===== config.mk =====
export PLATFORM = asap7
export DESIGN_NAME = sobel_window_gen_flat
export DESIGN_NICKNAME = d
export VERILOG_FILES = /design/src/rtl/sobel_pkg.sv /design/src/rtl/sobel_window_gen_if.sv /design/src/rtl/sobel_line_buf.sv /design/src/rtl/sobel_window_gen.sv /design/src/flat_wrapper.sv
export SDC_FILE = /design/constraint.sdc
export NUM_CORES = 1
export LEC_CHECK = 0
export BUFFER_PORTS_ARGS = -buffer_cell BUFx2_ASAP7_75t_R
export CAP_MARGIN = 20
export CORE_UTILIZATION = 45
export CORNER = TC
export CTS_BUF_LIST = BUFx16f_ASAP7_75t_R
export CTS_CLUSTER_SIZE = 12
export DETAILED_ROUTE_END_ITERATION = 12
export PLACE_DENSITY = 0.63
export SLEW_MARGIN = 40
export SYNTH_ARGS = -nofsm -noshare
export SYNTH_HDL_FRONTEND = slang
export SYNTH_HIERARCHICAL = 1
export SYNTH_MINIMUM_KEEP_SIZE = 0
export SYNTH_SLANG_ARGS = --single-unit

===== constraint.sdc =====
# times in ps, capacitances in fF
create_clock -name clk -period 940 [get_ports clk]
set_clock_uncertainty 15 [all_clocks]
set_input_delay 235 -clock clk [delete_from_list [all_inputs] [get_ports clk]]
set_output_delay 235 -clock clk [all_outputs]
set_load 5 [all_outputs]

===== src/rtl/sobel_pkg.sv =====
// rtl/sobel_pkg.sv - shared defaults, FSM encoding and window slot packing for the Sobel window generator
package sobel_pkg;

    localparam int SOBEL_IMG_W = 64;
    localparam int SOBEL_IMG_H = 64;
    localparam int SOBEL_PIX_W = 8;
    localparam int ROWCOL_W    = 7;
    localparam int WIN_N       = 9;

    typedef enum logic [1:0] {
        ST_FILL   = 2'd0,
        ST_STREAM = 2'd1,
        ST_LAST   = 2'd2
    } sobel_state_e;

    // Window slots, raster order inside the 3x3: P0 top-left, P4 centre, P8 bottom-right
    localparam int P0 = 0;
    localparam int P1 = 1;
    localparam int P2 = 2;
    localparam int P3 = 3;
    localparam int P4 = 4;
    localparam int P5 = 5;
    localparam int P6 = 6;
    localparam int P7 = 7;
    localparam int P8 = 8;

    function automatic int win_slot_lsb(input int slot, input int pix_w);
        return slot * pix_w;
    endfunction

endpackage


===== src/rtl/sobel_window_gen_if.sv =====
// rtl/sobel_window_gen_if.sv - pixel input stream and window output stream of the Sobel window generator
interface sobel_window_gen_if #(
    parameter int PIX_W = sobel_pkg::SOBEL_PIX_W
);
    import sobel_pkg::*;

    logic [PIX_W-1:0]       pix_in;
    logic                   pix_valid;
    logic                   pix_ready;
    logic [WIN_N*PIX_W-1:0] win;
    logic                   win_valid;
    logic                   win_ready;
    logic [ROWCOL_W-1:0]    win_row;
    logic [ROWCOL_W-1:0]    win_col;
    logic                   frame_done;

    modport slave (
        input  pix_in, pix_valid, win_ready,
        output pix_ready, win, win_valid, win_row, win_col, frame_done
    );

    modport master (
        output pix_in, pix_valid, win_ready,
        input  pix_ready, win, win_valid, win_row, win_col, frame_done
    );

endinterface


===== src/rtl/sobel_line_buf.sv =====
// rtl/sobel_line_buf.sv - single-port read-before-write line buffer, one image row deep
module sobel_line_buf
    import sobel_pkg::*;
#(
    parameter int DEPTH = SOBEL_IMG_W,
    parameter int WIDTH = SOBEL_PIX_W,
    parameter int AW    = $clog2(DEPTH)
) (
    input  logic             clk,
    input  logic             we,
    input  logic [AW-1:0]    addr,
    input  logic [WIDTH-1:0] wdata,
    output logic [WIDTH-1:0] rdata
);

    logic [WIDTH-1:0] mem [DEPTH];

    // Asynchronous read returns the old word in the same cycle the new one is written
    assign rdata = mem[addr];

    always_ff @(posedge clk) begin
        if (we) begin
            mem[addr] <= wdata;
        end
    end

endmodule


===== src/rtl/sobel_window_gen.sv =====
// rtl/sobel_window_gen.sv - streaming 3x3 neighbourhood generator feeding the Sobel edge stage
module sobel_window_gen
    import sobel_pkg::*;
#(
    parameter int IMG_W = SOBEL_IMG_W,
    parameter int IMG_H = SOBEL_IMG_H,
    parameter int PIX_W = SOBEL_PIX_W
) (
    input  logic               clk,
    input  logic               reset,
    sobel_window_gen_if.slave  bus
);

    localparam int COL_W = $clog2(IMG_W);
    localparam int ROW_W = $clog2(IMG_H);
    localparam logic [COL_W-1:0] COL_LAST = COL_W'(IMG_W - 1);
    localparam logic [ROW_W-1:0] ROW_LAST = ROW_W'(IMG_H - 1);

    sobel_state_e state, state_nxt;

    logic [ROW_W-1:0]          in_row;
    logic [COL_W-1:0]          in_col;
    logic                      accept;
    logic                      emit;
    logic                      stream_en;
    logic                      frame_done;
    logic                      row_end;
    logic                      frame_end;
    logic [PIX_W-1:0]          lb_a_rd;
    logic [PIX_W-1:0]          lb_b_rd;
    logic [2:0][PIX_W-1:0]     col_old;
    logic [2:0][PIX_W-1:0]     col_mid;
    logic [WIN_N*PIX_W-1:0]    win_d;
    logic [WIN_N*PIX_W-1:0]    win_q;
    logic                      win_valid_q;
    logic [ROWCOL_W-1:0]       win_row_q;
    logic [ROWCOL_W-1:0]       win_col_q;

    assign bus.pix_ready  = ~win_valid_q | bus.win_ready;
    assign bus.win        = win_q;
    assign bus.win_valid  = win_valid_q;
    assign bus.win_row    = win_row_q;
    assign bus.win_col    = win_col_q;
    assign bus.frame_done = frame_done;

    assign accept    = bus.pix_valid & bus.pix_ready;
    assign row_end   = (in_col == COL_LAST);
    assign frame_end = row_end & (in_row == ROW_LAST);
    // Columns 0 and 1 never emit so a window cannot straddle two rows
    assign emit      = accept & stream_en & (in_row >= ROW_W'(2)) & (in_col >= COL_W'(2));

    always_ff @(posedge clk or negedge reset) begin
        if (!reset) begin
            in_row <= '0;
            in_col <= '0;
        end else if (accept) begin
            if (row_end) begin
                in_col <= '0;
                in_row <= (in_row == ROW_LAST) ? '0 : in_row + ROW_W'(1);
            end else begin
                in_col <= in_col + COL_W'(1);
            end
        end
    end

    // LB_A holds row r-2 and LB_B row r-1; LB_B's old word ripples down into LB_A
    sobel_line_buf #(.DEPTH(IMG_W), .WIDTH(PIX_W), .AW(COL_W)) u_lb_a (
        .clk   (clk),
        .we    (accept),
        .addr  (in_col),
        .wdata (lb_b_rd),
        .rdata (lb_a_rd)
    );

    sobel_line_buf #(.DEPTH(IMG_W), .WIDTH(PIX_W), .AW(COL_W)) u_lb_b (
        .clk   (clk),
        .we    (accept),
        .addr  (in_col),
        .wdata (bus.pix_in),
        .rdata (lb_b_rd)
    );

    // Index 0 is the top of a column, index 2 the bottom (current row)
    always_ff @(posedge clk or negedge reset) begin
        if (!reset) begin
            col_old <= '0;
            col_mid <= '0;
        end else if (accept) begin
            col_old <= col_mid;
            col_mid <= {bus.pix_in, lb_b_rd, lb_a_rd};
        end
    end

    always_comb begin
        win_d = '0;
        for (int r = 0; r < 3; r++) begin
            win_d[win_slot_lsb(P0 + 3 * r, PIX_W) +: PIX_W] = col_old[r];
            win_d[win_slot_lsb(P1 + 3 * r, PIX_W) +: PIX_W] = col_mid[r];
        end
        win_d[win_slot_lsb(P2, PIX_W) +: PIX_W] = lb_a_rd;
        win_d[win_slot_lsb(P5, PIX_W) +: PIX_W] = lb_b_rd;
        win_d[win_slot_lsb(P8, PIX_W) +: PIX_W] = bus.pix_in;
    end

    always_ff @(posedge clk or negedge reset) begin
        if (!reset) begin
            win_q       <= '0;
            win_row_q   <= '0;
            win_col_q   <= '0;
            win_valid_q <= 1'b0;
        end else if (emit) begin
            win_q       <= win_d;
            win_row_q   <= ROWCOL_W'(in_row - ROW_W'(1));
            win_col_q   <= ROWCOL_W'(in_col - COL_W'(1));
            win_valid_q <= 1'b1;
        end else if (bus.win_ready) begin
            win_valid_q <= 1'b0;
        end
    end

    always_ff @(posedge clk or negedge reset) begin
        if (!reset) begin
            state <= ST_FILL;
        end else begin
            state <= state_nxt;
        end
    end

    always_comb begin
        state_nxt = state;
        case (state)
            ST_FILL: begin
                if (accept && row_end && (in_row == ROW_W'(1))) begin
                    state_nxt = ST_STREAM;
                end
            end
            ST_STREAM: begin
                if (accept && frame_end) begin
                    state_nxt = ST_LAST;
                end
            end
            ST_LAST: begin
                if (win_valid_q && bus.win_ready) begin
                    state_nxt = ST_FILL;
                end
            end
            default: state_nxt = ST_FILL;
        endcase
    end

    always_comb begin
        stream_en  = (state == ST_STREAM);
        frame_done = (state == ST_LAST) & win_valid_q & bus.win_ready;
    end

endmodule

===== src/flat_wrapper.sv =====
// flat-port wrapper written by rule: the top's interface ports become plain ports
module sobel_window_gen_flat import sobel_pkg::*;
#(
    parameter int IMG_W = SOBEL_IMG_W,
    parameter int IMG_H = SOBEL_IMG_H,
    parameter int PIX_W = SOBEL_PIX_W
)
  (clk, reset, bus_pix_in, bus_pix_valid, bus_win_ready, bus_pix_ready, bus_win, bus_win_valid, bus_win_row, bus_win_col, bus_frame_done);
  sobel_window_gen_if #(.PIX_W(PIX_W)) bus_i ();
  input  logic clk;
  input  logic reset;
  input wire logic [$bits(bus_i.pix_in)-1:0] bus_pix_in;
  input wire logic [$bits(bus_i.pix_valid)-1:0] bus_pix_valid;
  input wire logic [$bits(bus_i.win_ready)-1:0] bus_win_ready;
  output wire logic [$bits(bus_i.pix_ready)-1:0] bus_pix_ready;
  output wire logic [$bits(bus_i.win)-1:0] bus_win;
  output wire logic [$bits(bus_i.win_valid)-1:0] bus_win_valid;
  output wire logic [$bits(bus_i.win_row)-1:0] bus_win_row;
  output wire logic [$bits(bus_i.win_col)-1:0] bus_win_col;
  output wire logic [$bits(bus_i.frame_done)-1:0] bus_frame_done;
  assign bus_i.pix_in = bus_pix_in;
  assign bus_i.pix_valid = bus_pix_valid;
  assign bus_i.win_ready = bus_win_ready;
  assign bus_pix_ready = bus_i.pix_ready;
  assign bus_win = bus_i.win;
  assign bus_win_valid = bus_i.win_valid;
  assign bus_win_row = bus_i.win_row;
  assign bus_win_col = bus_i.win_col;
  assign bus_frame_done = bus_i.frame_done;
  sobel_window_gen #(.IMG_W(IMG_W), .IMG_H(IMG_H), .PIX_W(PIX_W)) u_core (.clk(clk), .reset(reset), .bus(bus_i));
endmodule

===== asap7_excerpts/config.mk =====
# Some lines of asap7/config.mk
# The design's config.mk overrides what is set with ?=.
export DONT_USE_CELLS          = *x1p*_ASAP7* *xp*_ASAP7*
export DONT_USE_CELLS          += SDF* ICG*
export IO_PLACER_H             ?= M4
export IO_PLACER_V             ?= M5
export MIN_ROUTING_LAYER       ?= M2
export MIN_CLK_ROUTING_LAYER   ?= M4
export MAX_ROUTING_LAYER       ?= M7

===== asap7_excerpts/tech.lef =====
# Some lines of asap7/lef/asap7_tech_1x_201209.lef
LAYER M2
  TYPE ROUTING ;
  DIRECTION HORIZONTAL ;
  WIDTH 0.018 ;
  PITCH 0.045 0.036 ;
END M2
LAYER M3
  TYPE ROUTING ;
  DIRECTION VERTICAL ;
  PITCH 0.036 ;
  WIDTH 0.018 ;
END M3
LAYER M4
  TYPE ROUTING ;
  DIRECTION HORIZONTAL ;
  PITCH 0.048 ;
  WIDTH 0.024 ;
END M4
LAYER M5
  TYPE ROUTING ;
  DIRECTION VERTICAL ;
  PITCH 0.048 ;
  WIDTH 0.024 ;
END M5
LAYER M6
  TYPE ROUTING ;
  DIRECTION HORIZONTAL ;
  PITCH 0.064 ;
  WIDTH 0.032 ;
END M6
LAYER M7
  TYPE ROUTING ;
  DIRECTION VERTICAL ;
  PITCH 0.064 ;
  WIDTH 0.032 ;
  TYPE ROUTING ;
  DIRECTION VERTICAL ;
END M7
# Some lines of asap7/lef/asap7sc7p5t_28_R_1x_220121a.lef
SITE asap7sc7p5t
  CLASS CORE ;
  SIZE 0.054 BY 0.270 ;
END asap7sc7p5t

===== asap7_excerpts/setRC.tcl =====
# Some lines of asap7/setRC.tcl
# Resistance in kohm and capacitance in fF, per um of wire. Final timing uses extracted values instead.
set_layer_rc -layer M2 -resistance 4.62311E-02 -capacitance 1.84542E-01
set_layer_rc -layer M3 -resistance 3.63251E-02 -capacitance 1.53955E-01
set_layer_rc -layer M4 -resistance 2.03083E-02 -capacitance 1.89434E-01
set_layer_rc -layer M5 -resistance 1.93005E-02 -capacitance 1.71593E-01
set_layer_rc -layer M6 -resistance 1.18619E-02 -capacitance 1.76146E-01
set_layer_rc -layer M7 -resistance 1.25311E-02 -capacitance 1.47030E-01
set_wire_rc -signal -resistance 3.23151E-02 -capacitance 1.73323E-01
set_wire_rc -clock -resistance 5.13971E-02 -capacitance 1.44549E-01

===== asap7_excerpts/cells.lib =====
/* An excerpt, not the whole library; the values are those that the flow read. Cells: for some kinds
   of gate, the type with the most instances after synthesis. Some cells of the worst setup path
   after layout are included. Some of that path's arcs have their delay table, with only the index
   points near the path's slews and loads. Where several tables fit an arc's edges, the slowest sets
   its delay; tables that set no delay on this path are left out. Units and nominal conditions, the
   same in each file, are given once. Other cells, attributes and tables are omitted. */
/* asap7/lib/NLDM/asap7sc7p5t_AO_RVT_TT_nldm_211120.lib.gz */
library (asap7sc7p5t_AO_RVT_TT_nldm_211120) {
  delay_model : table_lookup;
  capacitive_load_unit (1,ff);
  leakage_power_unit : "1pW";
  time_unit : "1ps";
  voltage_unit : "1V";
  nom_temperature : 25;
  nom_voltage : 0.7;
  operating_conditions (PVT_0P7V_25C) {
    process : 1;
    temperature : 25;
    voltage : 0.7;
  }
  lu_table_template (delay_template_7x7_x1) {
    variable_1 : input_net_transition;
    variable_2 : total_output_net_capacitance;
  }
  cell (AO21x1_ASAP7_75t_R) {
    area : 0.08748;
    leakage_power () {
      value : 121.333;
    }
    pin (Y) {
      direction : output;
      function : "(A1 * A2) + (B)";
      max_capacitance : 46.08;
    }
    pin (A1) {
      direction : input;
      capacitance : 0.556025;
    }
    pin (A2) {
      direction : input;
      capacitance : 0.57002;
    }
    pin (B) {
      direction : input;
      capacitance : 0.570737;
    }
  }
  cell (AO22x1_ASAP7_75t_R) {
    area : 0.13122;
    pin (Y) {
      direction : output;
      function : "(A1 * A2) + (B1 * B2)";
      max_capacitance : 46.08;
      timing () {
        related_pin : "A2";
        timing_sense : positive_unate;
        timing_type : combinational;
        when : "(A1 * !B1 * B2)";
        cell_fall (delay_template_7x7_x1) {
          index_1 ("20, 40");
          index_2 ("0.72, 1.44");
          values ( \
            "28.4602, 31.7514", \
            "33.1199, 36.4404" \
          );
        }
      }
    }
    pin (A1) {
      direction : input;
      capacitance : 0.373286;
    }
    pin (A2) {
      direction : input;
      capacitance : 0.408576;
    }
    pin (B1) {
      direction : input;
      capacitance : 0.396932;
    }
    pin (B2) {
      direction : input;
      capacitance : 0.423442;
    }
  }
}
/* asap7/lib/NLDM/asap7sc7p5t_INVBUF_RVT_TT_nldm_220122.lib.gz */
library (asap7sc7p5t_INVBUF_RVT_TT_nldm_211120) {
  lu_table_template (delay_template_7x7_x1) {
    variable_1 : input_net_transition;
    variable_2 : total_output_net_capacitance;
  }
  cell (BUFx12f_ASAP7_75t_R) {
    area : 0.26244;
    pin (Y) {
      direction : output;
      function : "A";
      max_capacitance : 368.64;
      timing () {
        related_pin : "A";
        timing_sense : positive_unate;
        timing_type : combinational;
        cell_fall (delay_template_7x7_x1) {
          index_1 ("40, 80, 160");
          index_2 ("11.52, 23.04");
          values ( \
            "30.0249, 34.0631", \
            "38.3931, 42.6129", \
            "49.8208, 54.4359" \
          );
        }
      }
    }
    pin (A) {
      direction : input;
      capacitance : 2.34288;
    }
  }
  cell (INVx2_ASAP7_75t_R) {
    area : 0.05832;
    pin (Y) {
      direction : output;
      function : "!A";
      max_capacitance : 92.16;
      timing () {
        related_pin : "A";
        timing_sense : negative_unate;
        timing_type : combinational;
        cell_rise (delay_template_7x7_x1) {
          index_1 ("80, 160");
          index_2 ("11.52, 23.04");
          values ( \
            "53.869, 77.4781", \
            "74.0819, 105.708" \
          );
        }
      }
    }
    pin (A) {
      direction : input;
      capacitance : 1.19281;
    }
  }
}
/* asap7/lib/NLDM/asap7sc7p5t_OA_RVT_TT_nldm_211120.lib.gz */
library (asap7sc7p5t_OA_RVT_TT_nldm_211120) {
  lu_table_template (delay_template_7x7_x1) {
    variable_1 : input_net_transition;
    variable_2 : total_output_net_capacitance;
  }
  cell (OAI22x1_ASAP7_75t_R) {
    area : 0.1458;
    pin (Y) {
      direction : output;
      function : "(!A1 * !A2) + (!B1 * !B2)";
      max_capacitance : 46.08;
      timing () {
        related_pin : "A2";
        timing_sense : negative_unate;
        timing_type : combinational;
        when : "(!A1 * B1 * !B2)";
        cell_fall (delay_template_7x7_x1) {
          index_1 ("40, 80");
          index_2 ("0.72, 1.44");
          values ( \
            "17.0781, 20.4084", \
            "21.8623, 26.3294" \
          );
        }
      }
    }
    pin (A1) {
      direction : input;
      capacitance : 1.07027;
    }
    pin (A2) {
      direction : input;
      capacitance : 1.2082;
    }
    pin (B1) {
      direction : input;
      capacitance : 0.978748;
    }
    pin (B2) {
      direction : input;
      capacitance : 1.12179;
    }
  }
}
/* asap7/lib/NLDM/asap7sc7p5t_SEQ_RVT_TT_nldm_220123.lib */
library (asap7sc7p5t_SEQ_RVT_TT_nldm_220123) {
  cell (DFFHQNx1_ASAP7_75t_R) {
    area : 0.2916;
    leakage_power () {
      value : 229.737;
    }
    pin (QN) {
      direction : output;
      function : "IQN";
      max_capacitance : 46.08;
    }
    pin (CLK) {
      direction : input;
      capacitance : 0.474736;
    }
    pin (D) {
      direction : input;
      capacitance : 0.558822;
    }
    ff (IQN,IQNN) {
      clocked_on : "CLK";
      next_state : "!D";
    }
  }
}
/* asap7/lib/NLDM/asap7sc7p5t_SIMPLE_RVT_TT_nldm_211120.lib.gz */
library (asap7sc7p5t_SIMPLE_RVT_TT_nldm_211120) {
  lu_table_template (delay_template_7x7_x1) {
    variable_1 : input_net_transition;
    variable_2 : total_output_net_capacitance;
  }
  cell (NOR2x1_ASAP7_75t_R) {
    area : 0.08748;
    leakage_power () {
      value : 82.0628;
    }
    pin (Y) {
      direction : output;
      function : "(!A * !B)";
      max_capacitance : 46.08;
    }
    pin (A) {
      direction : input;
      capacitance : 1.00136;
    }
    pin (B) {
      direction : input;
      capacitance : 1.01718;
    }
  }
  cell (OR5x1_ASAP7_75t_R) {
    area : 0.11664;
    pin (Y) {
      direction : output;
      function : "(A) + (B) + (C) + (D) + (E)";
      max_capacitance : 46.08;
      timing () {
        related_pin : "D";
        timing_sense : positive_unate;
        timing_type : combinational;
        cell_fall (delay_template_7x7_x1) {
          index_1 ("10, 20");
          index_2 ("0.72, 1.44");
          values ( \
            "45.8259, 50.3696", \
            "47.8468, 52.3726" \
          );
        }
      }
    }
    pin (A) {
      direction : input;
      capacitance : 0.516661;
    }
    pin (B) {
      direction : input;
      capacitance : 0.469667;
    }
    pin (C) {
      direction : input;
      capacitance : 0.468006;
    }
    pin (D) {
      direction : input;
      capacitance : 0.468636;
    }
    pin (E) {
      direction : input;
      capacitance : 0.505944;
    }
  }
}

Yosys cells after proc, flatten, opt, wreduce, memory -nomap -nowiden
Memory sizes are Yosys's and may differ from the RTL's.
Cells that the tools add are included.
{ "op_classes": {"n_addsub": 4, "order_cmp": 2, "eq_ne": 8, "n_mux": 10, "bitwise_logic": 9, "reduce_logical": 8} }
{ "op_table": {"columns": ["cell", "count"], "rows": [
  ["6-bit by 1-bit subtractor with 7-bit output (second input constant)", 2],
  ["6-bit by 1-bit adder with 6-bit output (second input constant)", 2],
  ["6-bit equality test (second input constant)", 2],
  ["6-bit by 2-bit greater-or-equal comparator with 1-bit output (second input constant)", 2],
  ["6-bit 2-to-1 mux", 2],
  ["1-bit bitwise AND", 7],
  ["6-bit by 1-bit equality test with 1-bit output (second input constant)", 1],
  ["2-bit 2-to-1 mux", 3],
  ["2-bit case mux with 3 select lines", 1],
  ["1-bit logical AND", 4],
  ["1-bit 2-to-1 mux", 4],
  ["2-bit by 1-bit inequality test with 1-bit output (second input constant)", 2],
  ["3-bit AND reduction", 1],
  ["2-bit by 1-bit equality test with 1-bit output (second input constant)", 1],
  ["2-bit equality test (second input constant)", 1],
  ["2-bit zero test", 1],
  ["2-bit inequality test (second input constant)", 1],
  ["2-bit AND reduction", 1],
  ["2-bit nonzero test", 1],
  ["1-bit inverter", 1],
  ["1-bit bitwise OR", 1]
]} }
{ "word_totals": {"regBits": 149, "ramBits": 1024, "input_bits": 12, "out_inout_bits": 89, "wordCells": 56, "n_memories": 2} }
{ "memory_table": {"columns": ["memory", "depth", "width", "rd", "rd_clocked_by_memory_dff", "wr", "line_no", "text"], "rows": [
  ["u_core.u_lb_a.mem", 64, 8, 1, 0, 1, "sobel_line_buf.sv:16", "logic [WIDTH-1:0] mem [DEPTH];"],
  ["u_core.u_lb_b.mem", 64, 8, 1, 0, 1, "sobel_line_buf.sv:16", null]
]} }

Depth between registers and ports, before layout
{ "logic_depth": {"word_depth": 7, "depth_mapped": 15, "mapped_depth_nobuf": 9} }

Cells and area by module
The synthesis kept the hierarchy.
{ "modules_own_cells": {"columns": ["module", "n_inst", "cells_per_inst", "area_per_inst_um2", "seq_area_each_um2"], "rows": [
  ["sobel_line_buf", 2, 2388, 330.922, 149.299],
  ["sobel_window_gen", 1, 607, 98.400, 56.483]
]} }

Least setup slack after synthesis
OpenSTA, ideal clock, no wires.
{ "synth_timing": {"path_kind": "input -> register", "from": "input bus_pix_valid", "to": "memory u_core/u_lb_a/mem[50][6] (netlist name)", "setup_ps": 18.2, "arrival_time_ps": 558.2, "required_time_ps": 906.8, "slack_ps": 348.6, "cell_stages": 11, "n_path_buf": 5, "path_cell_list": "OAI21x1 > INVx1 > BUFx2 > BUFx2 > BUFx2 > AND3x1 > BUFx2 > NAND2x1 > BUFx2 > NAND2x1 > OA21x2"} }
{ "synth_via": {"elab_chain_cells": 3} }
{ "synth_lines": {"columns": ["item", "line_no", "text"], "rows": [
  ["from (decl)", "flat_wrapper.sv:13", "input wire logic [$bits(bus_i.pix_valid)-1:0] bus_pix_valid;"],
  ["1-bit bitwise AND", "sobel_window_gen.sv:46", "assign accept = bus.pix_valid & bus.pix_ready;"],
  ["via u_core.accept", "sobel_window_gen.sv:23", "logic accept;"],
  ["1-bit 2-to-1 mux", "sobel_line_buf.sv:22", "if (we) begin"],
  ["1-bit 2-to-1 mux (not written as such)", "sobel_line_buf.sv:23", "mem[addr] <= wdata;"],
  ["to (decl)", "sobel_line_buf.sv:16", null]
]} }
The timed path passes the listed nets, and every way through them passes these cells.

Worst setup path in the final report
{ "layout_timing": {"from": "register u_core.in_col[0]", "to": "memory u_core/u_lb_a/mem[8][6] (netlist name)"} }
{ "layout_via": {"elab_chain_cells": 1} }
{ "layout_lines": {"columns": ["item", "line_no", "text"], "rows": [
  ["from (decl)", "sobel_window_gen.sv:22", "logic [COL_W-1:0] in_col;"],
  ["from (signal assigned)", "sobel_window_gen.sv:61", "in_col <= in_col + COL_W'(1);"],
  ["memory 64 x 8 bit", null, null],
  ["via u_core.lb_b_rd[6]", "sobel_window_gen.sv:30", "logic [PIX_W-1:0] lb_b_rd;"]
]} }
The timed path passes the listed nets, and every way through them passes these cells.

Cells and area after synthesis, for the excerpt's cell types
{ "synth_cells_by_type": {"columns": ["cell", "count", "area_um2"], "rows": [
  ["DFFHQNx1", 1024, 298.598],
  ["AO21x1", 729, 63.773],
  ["NOR2x1", 601, 52.575],
  ["OAI22x1", 234, 34.117],
  ["AO22x1", 24, 3.149],
  ["OR5x1", 9, 1.050],
  ["BUFx12f", 5, 1.312],
  ["INVx2", 4, 0.233],
  ["other types (32)", 2753, 305.436],
  ["total", 5383, 760.245]
]} }

Worst setup path after layout, arc by arc
With extracted wires. A load is pins plus wire; the timer also models wire resistance, so a delay can differ from the table's value at that load.
{ "layout_launch": {"path_kind": "register -> register", "launch_clock_arrival_ps": 95.5} }
{ "layout_arcs": {"columns": ["cell", "arc", "edges", "wire_delay_in_ps", "in_slew_ps", "load_cap_fF", "arc_delay_ps"], "rows": [
  ["DFFASRHQNx1", "CLK to QN", "rise to rise", 0.0, 11.7, 9.29, 95.5],
  ["INVx2", "A to Y", "rise to fall", 1.6, 97.2, 29.58, 77.4],
  ["INVx2", "A to Y", "fall to rise", 3.4, 126.8, 21.33, 85.7],
  ["OR3x1", "C to Y", "rise to rise", 4.5, 129.3, 16.25, 91.8],
  ["BUFx3", "A to Y", "rise to rise", 1.2, 157.8, 14.28, 59.1],
  ["OAI22x1", "A2 to Y", "rise to fall", 4.0, 52.0, 0.67, 18.2],
  ["OR4x1", "C to Y", "fall to fall", 0.1, 31.2, 1.87, 47.1],
  ["AO22x1", "A2 to Y", "fall to fall", 0.5, 22.9, 0.53, 28.3],
  ["OR5x1", "D to Y", "fall to fall", 0.0, 13.5, 0.78, 46.9],
  ["BUFx3", "A to Y", "fall to fall", 0.0, 16.3, 6.31, 26.7],
  ["BUFx16f", "A to Y", "fall to fall", 0.4, 19.9, 24.28, 24.9],
  ["BUFx12f", "A to Y", "fall to fall", 13.8, 47.9, 18.02, 29.8],
  ["BUFx12", "A to Y", "fall to fall", 8.4, 33.5, 16.21, 36.9],
  ["OA21x2", "A1 to Y", "fall to fall", 5.4, 26.2, 0.76, 27.4]
]} }
{ "layout_capture": {"arrival_time_ps": 834.3, "required_time_ps": 1007.0, "slack_ps": 172.8} }

==> impl_metrics.csv <==
group,metric,value,unit
outcome,run_status,"complete, no violations",
timing,worst_slew_margin_rel,38.78,%
setup_path,startpoint_to_endpoint_class_of_the_critical_path,"flip-flop to flip-flop",
yosys,synth_most_common_cell,"DFFHQNx1_ASAP7_75t_R",
yosys,mean_instance_size_in_the_synthesized_netlist,0.1412,sq um
die,row_count,151,
clock_tree,cts.htree.levels,3,
route,wl_m4,2009,microns
yosys,synth_xor_area_share,0.4008,%
timing,report.final.setup_viol,0,
yosys,netlist_instances,5383,
clock_tree,cts_hold_buffers,0,
pwr,p_leak,679.7,nW
setup_path,reg2reg_setup_slack,173,ps
placement,finalWeightedCongestion,0.5802,
route,routedLengthm2,7872,microns
pwr,ir_drop,0.004015,V
yosys,synth.distinct_cells,40,
clock_tree,cts_sinks,1173,
setup_path,worst_r2r_path_depth,13,
yosys,synth_top_cells_by_area,"DFFHQNx1_ASAP7_75t_R (39%), AO21x1_ASAP7_75t_R (8.4%), DFFASRHQNx1_ASAP7_75t_R (7.4%), NOR2x1_ASAP7_75t_R (6.9%), OA21x2_ASAP7_75t_R (5.8%)",
route,wl,18740,microns
timing,final_period_minus_worst_setup_slack,767.2,ps
yosys,yosysWarnings,35,
yosys,netlist.area_leader.share,39.28,%
die,die_height,43.10,microns
hold_path,min_from,"u_core/col_old[12]$_DFFE_PN0P_",
placement,numPortBuffers,100,
yosys,flops_latches_synth,1173,
pwr,p_per_area,9829,nW/um^2
cells_and_area,final_util,47.59,%
clock_tree,clock_network_latency_to_the_later_pin_of_the_worst_skew_pair,99,ps
setup_path,worstPathArrival,834,ps
yosys,synth-compound-area-share,26.63,%
route,vias,50450,
die,floorplan.die.width,43.10,microns
cells_and_area,num_antenna_cells,0,
cells_and_area,area_growth_syn_to_layout,4.729,%
run,cap_viol_max_count,0,
timing,worst_slew_pin_slew,195.9,ps
grt,grt-ovfl-total,0,
setup_path,crit-reg2reg-capture,"u_core/u_lb_a/mem[8][6]$_DFFE_PP_",
hold_path,min_delay_path_depth,1,
clock_tree,tritoncts.num_buffers,107,
clock_tree,cts.clk_slew.worst_paths,12,ps
yosys,synth_comb_area_leader,"compound AO/OA/AOI/OAI gates",
hold_path,worstHoldPathType,"flip-flop to flip-flop",
timing,fin_worst_hold_slack,34.49,ps
route,detail_route.drc_violations,0,
placement,place.detailed.hpwl,11610,microns
setup_path,crit_fanout,24,
setup_path,critPathCaptureType,"flip-flop",
setup_path,cp.required,1007,ps
timing,maxSlewViolCount,0,
timing,timing.final.hold_violations,0,
grt,grt_pass1_vias,42410,
route,drt-initial-drc-count,1098,
clock_tree,postCtsSetupBuffers,0,
clock_tree,root_buffer,"BUFx16f_ASAP7_75t_R",
setup_path,critical_path.startpoint_type,"flip-flop",
grt,grt_first_pass_wirelength,26840,microns
clock_tree,tritoncts,"done",
timing,achievable-frequency,1.303,GHz
grt,maximum_number_of_pins_on_one_net_before_global_route_repair,68,
cells_and_area,fillCellCount,7911,
route,avgRoutedWirePerCell,3.269,microns
yosys,dominantRegCellSynth,"DFFHQNx1_ASAP7_75t_R",
yosys,synthAdderAreaFrac,0,%
grt,global_route.usage.total,11.65,%
yosys,synth-async-reset-ratio,12.70,%
setup_path,regToRegStartpoint,"u_core/in_col[0]$_DFFE_PN0P_",
cells_and_area,finalNetCount,5337,
yosys,synth_cell_area,760.2,sq um
timing,finalCritPeriodShare,81.62,%
yosys,synth_commonest_cells,"DFFHQNx1_ASAP7_75t_R (1024), AO21x1_ASAP7_75t_R (729), NOR2x1_ASAP7_75t_R (601), NAND2x1_ASAP7_75t_R (503), OA21x2_ASAP7_75t_R (434)",
route,number_of_vias_per_cell_after_detailed_routing,8.802,
clock_tree,cts_buffer_depth,3,
die,core_region_area,1673,sq um
clock_tree,cts-resized-gates,0,
route,drtAntennaViolNets,0,
timing,rsz0062_at_grt,"no",
die,floorplan.initialDensity,45.44,%
route,routed-wl-m3,8529,microns
yosys,seq_total_area_yosys,46.71,%
yosys,synth.largest_area_cell,"DFFHQNx1_ASAP7_75t_R",
cells_and_area,post_route_cells_drive_above_1_share,24.06,%
route,firstDrtPassIters,4,
die,io-pin-count,101,
hold_path,worst_hold_end,"u_core/bus.win[28]$_DFFE_PN0P_",
die,die_area,1858,sq um
timing,final_tns_setup,0,ps
yosys,synth_simple_gate_area_share,19.40,%
==> state kept, by name, summed over array words and instances (netlist names), 7 cells and up <==
name	cells
u_core/col_mid	24
u_core/bus.win_col	7
u_core/bus.win_row	7
u_core/col_old	24
u_core/u_lb_b/mem	512
u_core/bus.win	72
u_core/u_lb_a/mem	512
==> logic make-up after synthesis <==
group	count (synthesis)
simple gates	1633
xor+xnor	19
other cells	1
buf+inv	725
flops	1173
compound gates	1832
==> worst max-delay path, stage by stage, from the launching register on <==
cell                     delay (ps)
DFFASRHQNx1_ASAP7_75t_R          96
INVx2_ASAP7_75t_R                77
INVx2_ASAP7_75t_R                86
OR3x1_ASAP7_75t_R                92
BUFx3_ASAP7_75t_R                59
OAI22x1_ASAP7_75t_R              18
OR4x1_ASAP7_75t_R                47
AO22x1_ASAP7_75t_R               28
OR5x1_ASAP7_75t_R                47
BUFx3_ASAP7_75t_R                27
BUFx16f_ASAP7_75t_R              25
BUFx12f_ASAP7_75t_R              30
BUFx12_ASAP7_75t_R               37
OA21x2_ASAP7_75t_R               27
==> how the worst max path moves through the flow <==
stage	cells after the start	slack, ps	endpoint	start
after floorplan	11	349	u_core/u_lb_a/mem[50][6]$_DFFE_PP_	bus_pix_valid
after global placement	11	198	u_core/u_lb_a/mem[57][2]$_DFFE_PP_	u_core/in_col[0]$_DFFE_PN0P_
after global routing	13	162	u_core/u_lb_a/mem[16][6]$_DFFE_PP_	u_core/in_col[0]$_DFFE_PN0P_
final	13	173	u_core/u_lb_a/mem[8][6]$_DFFE_PP_	u_core/in_col[0]$_DFFE_PN0P_
after CTS	13	189	u_core/u_lb_a/mem[8][6]$_DFFE_PP_	u_core/in_col[0]$_DFFE_PN0P_
after detailed placement	13	207	u_core/u_lb_a/mem[16][6]$_DFFE_PP_	u_core/in_col[0]$_DFFE_PN0P_
==> layout make-up <==
cell class              instances  area (sq um)  area share (%)
clock buffers                 107         34.32           4.311
tie cells                     149         6.517          0.8185
well taps                     378         11.02           1.384
multi-input cells            3484         352.9           44.33
repair buffers                213         23.97           3.010
flip-flops and latches       1173         355.1           44.60
clock inverters                31         3.485          0.4377
inverters                     197         8.865           1.113
==> where the power goes <==
group          switching (mW)  leakage, nW  total (mW)  internal (mW)
registers               0.468          255        3.02           2.56
clock network           0.587         57.6        1.38          0.791
logic                    1.80          367        3.42           1.62
==> through the flow <==
| stage | total power [mW] | cell area (sq um) | setup WS [ps] | instances |
|---|---|---|---|---|
| final | 7.826 | 796.2 | 172.8 | 5732 |
| after global placement | 6.276 | 748.3 | 197.6 | 5545 |
| after CTS | 7.751 | 792.4 | 189.4 | 5713 |
| after detailed placement | 6.387 | 754.6 | 207.4 | 5575 |
| after floorplan | 5.843 | 766.7 | 348.6 | 5531 |
| after global routing | 8.036 | 796.2 | 162.2 | 5732 |
==> routing by layer <==
metal  share of wire (%)  track usage, %
M7                0.0053               0
M3                    46           22.08
M4                    11           2.888
M6                 0.021         0.02986
M5                   1.7           1.807
M2                    42           30.37
==> layout by cell type, fill, tap and decap left out, drive strengths merged <==
cell / n
OA21: 434
OA222: 22
AO222: 14
OR5: 9
XNOR2: 12
AO32: 7
OA211: 24
OAI22: 234
OR3: 60
XOR2: 7
AO21: 729
AO221: 54
OA22: 168
OR4: 53
AND4: 37
AOI21: 80
OAI21: 22
BUF: 320
TIEHI: 149
DFFHQN: 1024
AND2: 207
AO22: 24
OA33: 20
NAND2: 517
INV: 223
NOR2: 607
AND5: 3
AND3: 120
OR2: 20
DFFASRHQN: 149
CKINVDC: 5
(Power assumes the default switching activity.)
